--- src/rtl/avalon_st_fifo_pkg.sv ---
// avalon_st_fifo_pkg: shared helpers and sideband-word layout for the Avalon-ST packet FIFO
package avalon_st_fifo_pkg;
  function automatic int clog2(input int n);
    int r;
    r = 0;
    while ((1 << r) < n) r++;
    return r;
  endfunction
  function automatic int off_empty(input int dw);
    return dw;
  endfunction
  function automatic int off_sop(input int dw, input int ew);
    return dw + ew;
  endfunction
  function automatic int off_eop(input int dw, input int ew);
    return dw + ew + 1;
  endfunction
  function automatic int word_width(input int dw, input int ew);
    return dw + ew + 2;
  endfunction
endpackage

--- src/rtl/avalon_st_fifo_ram.sv ---
// avalon_st_fifo_ram: simple dual-port RAM with one write port and a registered read port
module avalon_st_fifo_ram #(
  parameter int WIDTH = 40,
  parameter int DEPTH = 16,
  parameter int AW = 4
) (
  input  logic             clk,
  input  logic             reset,
  input  logic             we,
  input  logic [AW-1:0]    waddr,
  input  logic [WIDTH-1:0] wdata,
  input  logic [AW-1:0]    raddr,
  output logic [WIDTH-1:0] rdata
);
  logic [WIDTH-1:0] mem [DEPTH];
  // write port; the array carries no reset so it can map onto block RAM
  always_ff @(posedge clk)
    if (we) mem[waddr] <= wdata;
  // registered read; a same-edge write is not forwarded, the old word is returned
  always_ff @(posedge clk or posedge reset)
    if (reset) rdata <= '0;
    else rdata <= mem[raddr];
endmodule

--- src/rtl/avalon_st_packet_fifo.sv ---
// avalon_st_packet_fifo: Avalon-ST FIFO with packet sideband, fill flags, flush and store-and-forward mode
module avalon_st_packet_fifo
  import avalon_st_fifo_pkg::*;
#(
  parameter int DATA_WIDTH = 36,
  parameter int EMPTY_WIDTH = 2,
  parameter int DEPTH = 16,
  parameter int ADDR_WIDTH = clog2(DEPTH),
  parameter int AF_THRESH = 12,
  parameter int AE_THRESH = 2,
  parameter int PKT_MODE = 0
) (
  input  logic                   clk,
  input  logic                   reset,
  input  logic                   flush,
  output logic                   in_ready,
  input  logic                   in_valid,
  input  logic [DATA_WIDTH-1:0]  in_data,
  input  logic                   in_startofpacket,
  input  logic                   in_endofpacket,
  input  logic [EMPTY_WIDTH-1:0] in_empty,
  input  logic                   out_ready,
  output logic                   out_valid,
  output logic [DATA_WIDTH-1:0]  out_data,
  output logic                   out_startofpacket,
  output logic                   out_endofpacket,
  output logic [EMPTY_WIDTH-1:0] out_empty,
  output logic [ADDR_WIDTH:0]    fill_level,
  output logic                   almost_full,
  output logic                   almost_empty,
  output logic                   oversize_err
);
  localparam int W = word_width(DATA_WIDTH, EMPTY_WIDTH);
  localparam int E0 = off_empty(DATA_WIDTH);
  localparam int S0 = off_sop(DATA_WIDTH, EMPTY_WIDTH);
  localparam int P0 = off_eop(DATA_WIDTH, EMPTY_WIDTH);
  localparam logic [ADDR_WIDTH:0] FULL_LVL = DEPTH[ADDR_WIDTH:0];
  localparam logic [ADDR_WIDTH:0] AF_LVL = AF_THRESH[ADDR_WIDTH:0];
  localparam logic [ADDR_WIDTH:0] AE_LVL = AE_THRESH[ADDR_WIDTH:0];
  localparam logic [ADDR_WIDTH:0] ONE = {{ADDR_WIDTH{1'b0}}, 1'b1};
  logic [ADDR_WIDTH:0] wr_ptr, rd_ptr, rd_next, pkt_count, pkt_next;
  logic live, rls, rls_set, rls_next, full, push, pop, eop_in, eop_out, avail, gate, ov_next;
  logic [W-1:0] wdata, rdata;
  assign fill_level = wr_ptr - rd_ptr;
  assign full = fill_level == FULL_LVL;
  assign in_ready = live && !full && !flush;
  assign push = in_valid && in_ready;
  assign pop = out_valid && out_ready;
  assign almost_full = fill_level >= AF_LVL;
  assign almost_empty = fill_level <= AE_LVL;
  assign wdata = {in_endofpacket, in_startofpacket, in_empty, in_data};
  assign out_data = rdata[DATA_WIDTH-1:0];
  assign out_empty = rdata[E0 +: EMPTY_WIDTH];
  assign out_startofpacket = rdata[S0];
  assign out_endofpacket = rdata[P0];
  // read-address prefetch, packet accounting, oversize release and the next output-valid
  always_comb begin
    rd_next = rd_ptr + {{ADDR_WIDTH{1'b0}}, pop};
    eop_in = push && in_endofpacket;
    eop_out = pop && out_endofpacket;
    pkt_next = (eop_in && !eop_out) ? pkt_count + ONE : (eop_out && !eop_in) ? pkt_count - ONE : pkt_count;
    rls_set = PKT_MODE != 0 && full && pkt_count == '0 && !rls;
    rls_next = rls_set ? 1'b1 : eop_out ? 1'b0 : rls;
    avail = fill_level > {{ADDR_WIDTH{1'b0}}, pop};
    gate = PKT_MODE == 0 || pkt_next != '0 || rls_next;
    ov_next = avail && gate;
  end
  // pointer, packet-count and output-valid state; flush clears everything but memory
  always_ff @(posedge clk or posedge reset)
    if (reset) begin
      wr_ptr <= '0;
      rd_ptr <= '0;
      pkt_count <= '0;
      rls <= 1'b0;
      out_valid <= 1'b0;
      oversize_err <= 1'b0;
      live <= 1'b0;
    end else if (flush) begin
      wr_ptr <= '0;
      rd_ptr <= '0;
      pkt_count <= '0;
      rls <= 1'b0;
      out_valid <= 1'b0;
      oversize_err <= 1'b0;
      live <= 1'b1;
    end else begin
      wr_ptr <= push ? wr_ptr + ONE : wr_ptr;
      rd_ptr <= rd_next;
      pkt_count <= PKT_MODE != 0 ? pkt_next : '0;
      rls <= rls_next;
      out_valid <= ov_next;
      oversize_err <= rls_set;
      live <= 1'b1;
    end
  avalon_st_fifo_ram #(.WIDTH(W), .DEPTH(DEPTH), .AW(ADDR_WIDTH)) u_ram (
    .clk(clk),
    .reset(reset),
    .we(push),
    .waddr(wr_ptr[ADDR_WIDTH-1:0]),
    .wdata(wdata),
    .raddr(rd_next[ADDR_WIDTH-1:0]),
    .rdata(rdata)
  );
endmodule

--- config.mk ---
export PLATFORM = ihp-sg13g2
export DESIGN_NAME = avalon_st_packet_fifo
export DESIGN_NICKNAME = d
export VERILOG_FILES = /design/src/rtl/avalon_st_fifo_pkg.sv /design/src/rtl/avalon_st_fifo_ram.sv /design/src/rtl/avalon_st_packet_fifo.sv
export SDC_FILE = /design/constraint.sdc
export NUM_CORES = 1
export LEC_CHECK = 0
export BUFFER_PORTS_ARGS = -buffer_cell sg13g2_buf_1
export CAP_MARGIN = 30
export CORE_ASPECT_RATIO = 0.8
export CORE_MARGIN = 18
export CORE_UTILIZATION = 51
export DETAILED_ROUTE_END_ITERATION = 8
export HOLD_SLACK_MARGIN = 0.06
export PLACE_DENSITY = 0.77
export SYNTH_ARGS = -nofsm -noshare
export SYNTH_HDL_FRONTEND = slang
export SYNTH_SLANG_ARGS = --single-unit
--- constraint.sdc ---
create_clock -name clk -period 1.7 [get_ports clk]
set_input_delay 0.085 -clock clk [delete_from_list [all_inputs] [get_ports clk]]
set_output_delay 0.085 -clock clk [all_outputs]
set_load 0.01 [all_outputs]
==> metrics.md, run 1 <==
| Metric | Value |
|---|---|
| Outcome | `complete, but fails checks` |
| Violated checks | `fanout limit, setup timing` |
| Critical path class | `register to register` |
| Nets | `between 3,000 and 4,000` |
| Share of cells above drive strength 1 | `between 10 and 15%` |
| CP arrival | `2070 ps` |
| Slew @ Worst Pin | `around 580 ps` |
| CTS root buf | `buf_16` |
| Routability cong. | `approximately 0.46` |
| Share of the synthesized area in the top cell type | `slightly below 60%` |
| Crit. End Element | `register` |
| R2r startpoint | `wr_ptr[3]` |
| Hold_sp | `in_startofpacket` |
| CTS max path bufs | `3` |
| Register area share after synthesis | `between 50 and 60%` |
| Number of tapcells | `0` |
| GRT Util Overall | `a little over a tenth` |
| Largest net degree at the start of global routing | `17` |
| Routed WL per cell | `about 36 um` |
| Most instantiated library cell after synthesis | `dfrbpq_1` |
| Starting Density | `51.5%` |
| Hold Crit Class | `input pin to register` |
| Switch share | `about 16%` |
| DRC | `0` |
| Net Sw Power | `6630 uW` |
| Synth top area cells | `dfrbpq_1 59%, mux2_1 20%, mux4_1 8.0%` |
| Ant diodes | `0` |
| Slew headroom | `between 70% and 80%` |
| Die Area | `roughly 140,000 um2` |
| 1st-pass router iterations | `5` |
| CTS clk-pin slew, worst paths | `30 ps` |
| Setup ws final | `-158 ps` |
| Total of max-cap violations | `0` |
| CTS tree | `done` |
| CP delay by family, top | `simple AND/OR/NAND/NOR gates` |
| Die H | `between 300 and 400 um` |
| Crit-path cells | `nor2b_1 -> nor3_1 -> a221oi_1 -> a21o_2 -> buf_8 -> nand4_1 -> buf_2 -> buf_8 -> buf_1 -> mux2_1` |
| Core area | `around 110,000 um2` |
| Part of the cycle the worst path needs | `109%` |
| Cell area after synthesis | `between 50,000 and 60,000 um2` |
| Worst hold endpoint | `u_ram.mem[7][38]` |
| Clock skew | `between 15 and 20 ps` |
| Final Setup Violations | `630` |
| Vias in the first global route | `around 22,000` |
| Clock Power Share | `a little over a third` |
| Flop pwr share | `roughly 58%` |
| Io pins | `95` |
| Final Hold Fails | `0` |
| Minimum clock period | `between 1500 and 2000 ps` |
| CP max-delay cell | `nor2b_1` |
| Via Count | `between 20,000 and 25,000` |
| Fmax | `about 540 MHz` |
| CP bufs+invs | `4` |
| Initial antenna violation count | `0` |
| Netlist cell types | `36` |
| Post-synth top area cell | `dfrbpq_1` |
| CTS Buf Count | `around 100` |
| Top routing layer used | `Metal5` |
| Combinational Power Share | `6.6%` |
| Pwr Total | `between 40,000 and 50,000 uW` |
| Final WL | `118 mm` |
| H-tree depth | `4` |
| Routed Antenna Nets | `0` |
| Max-fanout violation count | `1` |
| CP max FO | `8` |
| Hold path cells | `3` |
| PwrDens | `roughly 550 nW/um2` |
| DP Worst Slack | `-198 ps` |
| Commonest cells post-synth | `692 x dfrbpq_1, 644 x mux2_1, 151 x buf_1, 122 x mux4_1, 120 x o21ai_1` |
| Core Util, Final | `~67%` |
| Cells after synthesis | `2,153` |
| Area Growth Syn to Fin | `29.7%` |
| Post-Layout Inst Area | `75,000 um2` |
| Slowest stage delay, CP | `240 ps` |
| Metal3 wire length | `50.4 mm` |
| Wire length of the first global-routing pass | `around 170 mm` |
| Metal2 WL | `around 63 mm` |
| Synth warn | `1` |
| Dpl cells | `3,029` |
| Flop-to-flop setup slack | `-160 ps` |
| Pint | `34,500 uW` |
| First-iteration detailed-routing DRC count | `between 1,000 and 1,500` |
| Row cnt | `79` |
| Flops & latches, synth | `692` |
| HPWL after DPL | `80.3 mm` |
| RSZ-0062 raised after global routing | `true` |
| Fin. max-slew vios | `0` |
| Dpl cell area | `approximately 65,000 um2` |
| Worst-skew pair later-pin latency | `between 300 and 400 ps` |
| Die width | `around 410 um` |
| Required time worst endpoint | `approximately 1900 ps` |
| PortBufs | `a little over 90` |
| Congestion Overflow GR | `0` |
| CTS sink cnt | `a little under 700` |
| Final Non-Filler Cells | `approximately 3,300` |
| Static Leakage | `about 3.1 uW` |
| Reg-to-Reg End | `u_ram.mem[7][13]` |
| R2R depth | `10` |
| Vias per cell | `about 6.2` |
| Worst path most repeated cell | `buf_8` |
| CP startpoint kind | `register` |
| Metal4 Wirelength | `around 4.5 mm` |
| Syn_area_per_cell | `between 20 and 30 um2` |
| Prevailing post-synth register cell | `dfrbpq_1` |
| Peak VDD IR | `between 10 and 15 mV` |
## metrics by stage
step | hold WS (ps) | setup TNS, ps
floorplan | 209 | -20690
global placement | 290 | -15570
detailed placement | 288 | -39130
CTS | 66.9 | -15220
global route | 89.6 | -97090
finish | 127 | -57490
## power groups by stage
| stage | Combinational [uW] | Clock [uW] | Sequential, uW |
|---|---|---|---|
| 3_3_place_gp | 2470 | 0 | 24000 |
| 3_5_place_dp | 2510 | 0 | 24000 |
| 6_report | 2700 | 14600 | 23800 |
| 4_1_cts | 2630 | 14600 | 23800 |
| 2_1_floorplan | 1590 | 0 | 23900 |
| 5_1_grt | 2930 | 15200 | 23900 |
## worst max-delay path by stage
stage	startpoint	to	slack [ps]	cells after the start
floorplan	rd_ptr[0]	u_ram.mem[14][0]	-90	14
global placement	rd_ptr[0]	u_ram.mem[13][12]	-130	11
detailed placement	rd_ptr[0]	u_ram.mem[13][12]	-200	11
CTS	rd_ptr[1]	u_ram.mem[3][22]	-90	10
global route	rd_ptr[1]	u_ram.mem[5][8]	-240	12
finish	wr_ptr[3]	u_ram.mem[7][13]	-160	10
## layout make-up
type,count,area [um2]
tie cells,642,4660
fillers,4456,37200
clock buffers,113,5130
clock inverters,1,10.9
inverters,7,38.1
repair buffers,617,10600
flip-flops and latches,692,33900
multi-input cells,1193,20600
## flip-flops by register name, summed over array words and instances, names as in the netlist
| register | count |
|---|---|
| u_ram.mem | 640 |
| wr_ptr | 5 |
| u_ram.rdata | 40 |
| out_valid | 1 |
| live | 1 |
| rd_ptr | 5 |
## routing by layer
layer / up-vias / track usage [%]
Metal3: 575 / 16.9
Metal2: 9592 / 26.7
Metal1: 10100 / -
Metal4: 2 / 0.269
Metal5: - / 0
## cell usage in the layout, fill, tap and decap left out, types with 4 or more instances in the layout
cell type | netlist | routed
and3_1 | 4 | 4
nand4_1 | 11 | 11
mux4_1 | 122 | 122
tiehi | 1 | 641
dfrbpq_1 | 692 | 689
buf_1 | 151 | 295
xnor2_1 | 7 | 7
nor2_1 | 20 | 19
o21ai_1 | 120 | 120
nand2_2 | 0 | 6
buf_4 | 30 | 27
a21oi_1 | 4 | 4
buf_2 | 29 | 56
xor2_1 | 6 | 6
a221oi_1 | 41 | 41
buf_16 | 17 | 215
a22oi_1 | 41 | 41
nand3_1 | 10 | 10
mux2_1 | 644 | 644
inv_1 | 7 | 7
buf_8 | 32 | 102
nand2b_1 | 77 | 77
dlygate4sd3_1 | 0 | 35
nand2_1 | 52 | 46
nor2b_1 | 11 | 9
## what timing repair did
action                     in CTS  in global routing
setup buffers                  64                 27
resized for setup             162                120
setup endpoints to repair     563                681
hold endpoints to repair       97                  0
hold buffers                   35                  0
pin swaps                      11                 20
## worst register-to-register path, stage by stage, from the launching register on
cell and delay [ps]:
dfrbpq_1 230, nor2b_1 240, nor3_1 80, a221oi_1 200
a21o_2 220, buf_8 110, nand4_1 130, buf_2 150
buf_8 110, buf_1 80, mux2_1 160
## logic make-up after synthesis
kind of cell           synth area share [%]
multiplexers                           28.2
flip-flops                             58.6
buffers and inverters                  5.81
AO/OA/AOI/OAI                          3.84
AND/OR/NAND/NOR                        3.13
XOR/XNOR                              0.326
other                                0.0251
(Power assumes the default switching activity.)
==> inputs of run 2 (changes only) <==
SYNTH_HIERARCHICAL = 1   (was unset)
==> run 2 against run 1 <==
The flow still finishes with violations (fanout limit, setup timing); utilization decreased by 3.5 points; clock skew grew 3.9 ps; non-clock buffer count decreased by 41; via count shrank 8.5%; sequential power barely moved; synthesized area grew 0.72%; critical path depth did not move.
==> metrics.md, run 2 <==
| Metric | Value |
|---|---|
| Post-Layout Inst Area | `71,300 um2` |
| Share of the synthesized area in the top cell type | `between 50% and 60%` |
| Die width | `approximately 410 um` |
| Routed Antenna Nets | `0` |
| Hold_ws | `about 120 ps` |
| Dpl cells | `~2,800` |
| Row cnt | `a little under 80` |
| Worst-skew pair later-pin latency | `between 300 and 400 ps` |
| Cells after synthesis | `around 2,000` |
| Initial antenna violation count | `0` |
| Via Count | `~19,000` |
| Post-synth top area cell | `dfrbpq_1` |
| CP startpoint kind | `register` |
| Dpl cell area | `63,500 um2` |
| Slew headroom | `between 80 and 90%` |
| First-iteration detailed-routing DRC count | `between 800 and 900` |
| CP arrival | `around 1800 ps` |
| Core area | `around 110,000 um2` |
| DRC | `0` |
| Final Setup Violations | `14` |
| CTS max path bufs | `3` |
| Final Non-Filler Cells | `3,070` |
| Flops & latches, synth | `between 600 and 700` |
| CTS clk-pin slew, worst paths | `~30 ps` |
| CTS sink cnt | `692` |
| Die H | `338 um` |
| Hold_sp | `flush` |
| Peak VDD IR | `between 10 and 15 mV` |
| Largest net degree at the start of global routing | `17` |
| GRT Util Overall | `slightly below 10%` |
| Routability cong. | `0.461` |
| Ant diodes | `0` |
| Vias in the first global route | `between 20,000 and 25,000` |
| Wire length of the first global-routing pass | `~160 mm` |
| Register area share after synthesis | `between 50% and 60%` |
| Io pins | `95` |
| Final WL | `roughly 110 mm` |
| Prevailing post-synth register cell | `dfrbpq_1` |
| Max reg flops | `640` |
| Crit. End Element | `output port` |
| H-tree depth | `4` |
| Part of the cycle the worst path needs | `109%` |
| Die Area | `140,000 um2` |
| CP max FO | `3` |
| Most instantiated library cell after synthesis | `dfrbpq_1` |
| Top flop regs | `u_ram/mem x640, u_ram/rdata x40` |
| Area Growth Syn to Fin | `22.4%` |
| RSZ-0062 raised after global routing | `true` |
| HPWL after DPL | `77.6 mm` |
| CTS tree | `done` |
| Final Hold Fails | `0` |
| Share of cells above drive strength 1 | `between 10 and 15%` |
| Violated checks | `fanout limit, setup timing` |
| Number of tapcells | `0` |
| Syn_area_per_cell | `29.6 um2` |
| Core Util, Final | `63.3%` |
| Max-fanout violation count | `1` |
| Clock skew | `19.9 ps` |
| PortBufs | `between 90 and 100` |
| Routed WL per cell | `~35 um` |
| Synth warn | `4` |
| CTS Buf Count | `approximately 100` |
| Minimum clock period | `approximately 1800 ps` |
| Required time worst endpoint | `1620 ps` |
| Nets | `between 3,000 and 4,000` |
| Critical path class | `register to output port` |
| Commonest cells post-synth | `692 x dfrbpq_1, 614 x mux2_1, 160 x mux4_1, 99 x buf_1, 82 x a22oi_1` |
| Vias per cell | `slightly above 6` |
| Most frequent cells in the layout | `689 x dfrbpq_1, 641 x tiehi, 614 x mux2_1, 295 x buf_1, 160 x mux4_1` |
| Total of max-cap violations | `0` |
| Fin. max-slew vios | `0` |
| Fmax | `541 MHz` |
| Static Leakage | `roughly 3.2 uW` |
| Hold Crit Class | `input pin to register` |
| Top reg by flops | `u_ram/mem` |
| Critical path origin | `rd_ptr[2]` |
| Starting Density | `a little over 50%` |
| Slew @ Worst Pin | `between 400 and 500 ps` |
| Commonest non-fill, non-tap cell in the layout | `dfrbpq_1` |
| CTS root buf | `buf_16` |
| Cell area after synthesis | `between 50,000 and 60,000 um2` |
| 1st-pass router iterations | `5` |
| Congestion Overflow GR | `0` |
| PwrDens | `around 580 nW/um2` |
| Setup ws final | `-149 ps` |
| Outcome | `complete, but fails checks` |
| Pwr Total | `just over 40,000 uW` |
| Synth top area cells | `dfrbpq_1 58%, mux2_1 19%, mux4_1 10%` |
| Netlist cell types | `37` |
| R2r startpoint | `wr_ptr[1]` |
[run 2: repair_timing]
action / CTS / global route
hold buffers: 39 / 0
setup buffers: 31 / 87
endpoints found under the setup margin: 494 / 603
hold endpoints to repair: 128 / 0
gates cloned: 0 / 0
resized for setup: 21 / 162
pin swaps: 7 / 36
[run 2: critical path, stage by stage (launching register included)]
cell and delay, ps:
dfrbpq_2 190, buf_8 70, buf_1 80, nand2b_1 110
a21o_1 150, o21ai_1 90, or2_1 150, xor2_1 180
inv_2 70, a221oi_1 130, buf_2 180
[run 2: layout make-up]
cell class              instances  area [um2]
clock inverters                 1        10.9
inverters                      11        61.7
multi-input cells            1035       20200
tie cells                     642        4660
clock buffers                 113        5130
fillers                      4792       41300
flip-flops and latches        692       33900
repair buffers                576        7350
[run 2: cell families after synthesis]
logic type | after synthesis | share of synthesized area, %
flops | 692 | 58.2
compound gates | 95 | 1.77
buf+inv | 238 | 7.15
other cells | 3 | 0.0374
mux | 800 | 30.5
simple gates | 123 | 1.92
xor+xnor | 17 | 0.424
[run 2: metrics by stage]
step	worst slack, ps	TNS, ps
2_1_floorplan	55.4	0
3_3_place_gp	-89.3	-14170
3_5_place_dp	-126	-25140
4_1_cts	-49.6	-112
5_1_grt	-332	-15110
6_report	-149	-445
[run 2: final timing paths]
check | to | slack, ps | cells after the start
worst max-delay path | almost_empty | -150 | 10
worst min-delay path | out_valid | 120 | 3
worst max register to register | u_ram/mem[10][30] | -20 | 12
worst min register to register | u_ram/mem[3][27] | 310 | 1
max in group asynchronous | u_ram/rdata[25] | 680 | 5
min in group asynchronous | out_valid | 470 | 3
[run 2: where the power goes]
| part | switching [uW] | total, uW | internal (uW) |
|---|---|---|---|
| logic | 1460 | 3350 | 1890 |
| registers | 325 | 23700 | 23400 |
| clock network | 4880 | 14500 | 9640 |
[run 2: per-layer routing]
layer   up-vias  wire length, um  global-route usage, %
Metal1     9517                -                      -
Metal5        -               37                      0
Metal3      252            49000                   16.5
Metal2     8761            58000                   24.0
Metal4        3             1690                 0.0364
==> inputs of run 3 (changes only) <==
CTS_BUF_LIST = sg13g2_buf_8   (was unset)
==> run 3 against run 2 <==
The run still ends with fanout limit, setup timing unresolved; sequential share of layout area rose by 1.9 points; power down 14%; flip-flop and latch count is the same; global-route usage fell by 0.12 points; clock power fell by 38%; final area decreased by 3.9%; clock-buffer cell count is the same; combinational power decreased by 2%; register-to-register slack worse by 140 ps; hold slack better by 140 ps; critical path depth is the same; non-clock buffer count down 15.
==> metrics.md, run 3 (synthesis results as in run 2) <==
| Metric | Value |
|---|---|
| CP bufs+invs | `4` |
| Fmax | `roughly 530 MHz` |
| Vias in the first global route | `20,300` |
| PwrDens | `approximately 520 nW/um2` |
| Nets | `approximately 3,100` |
| Part of the cycle the worst path needs | `111%` |
| CP startpoint kind | `register` |
| Initial antenna violation count | `0` |
| Violated checks | `fanout limit, setup timing` |
| Io pins | `95` |
| Vias per cell | `between 6 and 7` |
| Flop-to-flop setup slack | `-160 ps` |
| Reg-to-Reg End | `wr_ptr[4]` |
| Static Leakage | `roughly 3.3 uW` |
| CTS root buf | `buf_8` |
| CP max-delay cell | `dfrbpq_2` |
| Metal3 wire length | `between 40 and 50 mm` |
| PortBufs | `93` |
| Top reg by flops | `u_ram/mem` |
| CTS max path bufs | `3` |
| CTS tree | `done` |
| Top routing layer used | `Metal5` |
| Core area | `113,000 um2` |
| Fin. max-slew vios | `0` |
| Max reg flops | `640` |
| GRT Util Overall | `roughly a tenth` |
| First-iteration detailed-routing DRC count | `slightly below 700` |
| Congestion Overflow GR | `0` |
| Worst-skew pair later-pin latency | `just under 400 ps` |
| Routed Antenna Nets | `0` |
| Crit. End Element | `output port` |
| Hold_ws | `260 ps` |
| Final Non-Filler Cells | `slightly above 3,000` |
| Ant diodes | `0` |
| Metal2 WL | `56.6 mm` |
| Most frequent cells in the layout | `688 x dfrbpq_1, 641 x tiehi, 614 x mux2_1, 294 x buf_1, 211 x buf_8` |
| Final WL | `107 mm` |
| Hold Crit Class | `input pin to register` |
| Dpl cells | `roughly 2,800` |
| Slowest stage delay, CP | `around 200 ps` |
| Die Area | `about 140,000 um2` |
| Die H | `about 340 um` |
| Crit-path cells | `buf_8 -> buf_1 -> nand2b_1 -> a21o_1 -> o21ai_1 -> or2_1 -> xor2_1 -> inv_2 -> a221oi_1 -> buf_2` |
| Routed WL per cell | `between 30 and 40 um` |
| Via Count | `between 15,000 and 20,000` |
| Required time worst endpoint | `~1600 ps` |
| Hold_sp | `out_ready` |
| HPWL after DPL | `77.6 mm` |
| Clock skew | `16.7 ps` |
| CTS sink cnt | `just under 700` |
| Largest net degree at the start of global routing | `17` |
| CP max FO | `3` |
| Top flop regs | `u_ram/mem x640, u_ram/rdata x40` |
| 1st-pass router iterations | `4` |
| Outcome | `complete, but fails checks` |
| Final Setup Violations | `4` |
| Commonest non-fill, non-tap cell in the layout | `dfrbpq_1` |
| Routability cong. | `roughly 0.46` |
| Setup ws final | `-185 ps` |
| Metal4 Wirelength | `around 1.5 mm` |
| DRC | `0` |
| Worst hold endpoint | `out_valid` |
| Hold path cells | `6` |
| Die width | `414 um` |
| RSZ-0062 raised after global routing | `true` |
| Max-fanout violation count | `1` |
| DP Worst Slack | `-126 ps` |
| CP arrival | `roughly 1800 ps` |
| Peak VDD IR | `about 8.9 mV` |
| CTS clk-pin slew, worst paths | `approximately 40 ps` |
| Share of cells above drive strength 1 | `a little over an eighth` |
| CP delay by family, top | `buffers and inverters` |
| Final Hold Fails | `0` |
| Slew @ Worst Pin | `approximately 420 ps` |
| H-tree depth | `4` |
| Minimum clock period | `~1900 ps` |
| Critical path class | `register to output port` |
| Slew headroom | `between 80% and 90%` |
| Total of max-cap violations | `0` |
| Starting Density | `between 50% and 60%` |
| Row cnt | `79` |
| Pwr Total | `around 36,000 uW` |
| Number of tapcells | `0` |
| Area Growth Syn to Fin | `17.7%` |
| R2r startpoint | `rd_ptr[2]` |
| R2R depth | `18` |
| Wire length of the first global-routing pass | `around 160 mm` |
| CTS Buf Count | `104` |
-- run 3: cell types whose count changed in the layout (fill, tap and decap cells not counted) --
cell / delta
buf_1: -1
dfrbpq_2: +1
buf_16: -107
dfrbpq_1: -1
buf_4: +4
and2_1: +1
buf_8: +83
dlygate4sd3_1: +4
buf_2: +2
and2_2: -1
-- run 3: worst max path at each step --
| stage | start | endpoint | slack [ps] | cells after the start |
|---|---|---|---|---|
| 2_1_floorplan | wr_ptr[1] | u_ram/mem[2][13] | 60 | 11 |
| 3_3_place_gp | rd_ptr[0] | u_ram/mem[6][32] | -90 | 11 |
| 3_5_place_dp | rd_ptr[2] | u_ram/mem[15][33] | -130 | 10 |
| 4_1_cts | rd_ptr[2] | almost_full | -80 | 10 |
| 5_1_grt | rd_ptr[2] | almost_empty | -370 | 9 |
| 6_report | rd_ptr[2] | almost_empty | -180 | 10 |
-- run 3: power breakdown --
| part | switching (uW) | internal (uW) | total, uW |
|---|---|---|---|
| clock network | 4040 | 4890 | 8920 |
| registers | 324 | 23300 | 23700 |
| logic | 1430 | 1840 | 3270 |
-- run 3: area by class of cell --
cell class | instances | area [um2]
Tie cell | 642 | 4660
Timing Repair Buffer | 561 | 7050
Clock inverter | 1 | 10.9
Multi-Input combinational cell | 1035 | 20200
Clock buffer | 113 | 2670
Sequential cell | 692 | 33900
Fill cell | 5039 | 44100
Inverter | 11 | 61.7
-- run 3: per-layer routing --
layer	global-route usage (%)	vias up
Metal2	23.6	8741
Metal3	16.4	239
Metal5	0	-
Metal4	0.0546	2
Metal1	-	9479
-- run 3: repair_timing --
action,CTS,global route
gates resized for setup,19,121
pin swaps,6,41
hold buffers,43,0
setup endpoints to repair,445,527
setup buffers,26,67
endpoints found under the hold margin,242,0
-- run 3: tightest hold or removal path, cell delays in order --
cell and delay, ps:
buf_1 80, and2_2 110, buf_2 100, nand2_1 50, a22oi_1 70, a21oi_1 90
-- run 3: per-stage QoR --
stage,util (%),instance area (um2),TNS [ps]
2_1_floorplan,-,62900,0
3_3_place_gp,56.3,63500,-14170
3_5_place_dp,56.3,63500,-25140
4_1_cts,59.6,67200,-253
5_1_grt,60.8,68600,-4690
6_report,60.8,68600,-636
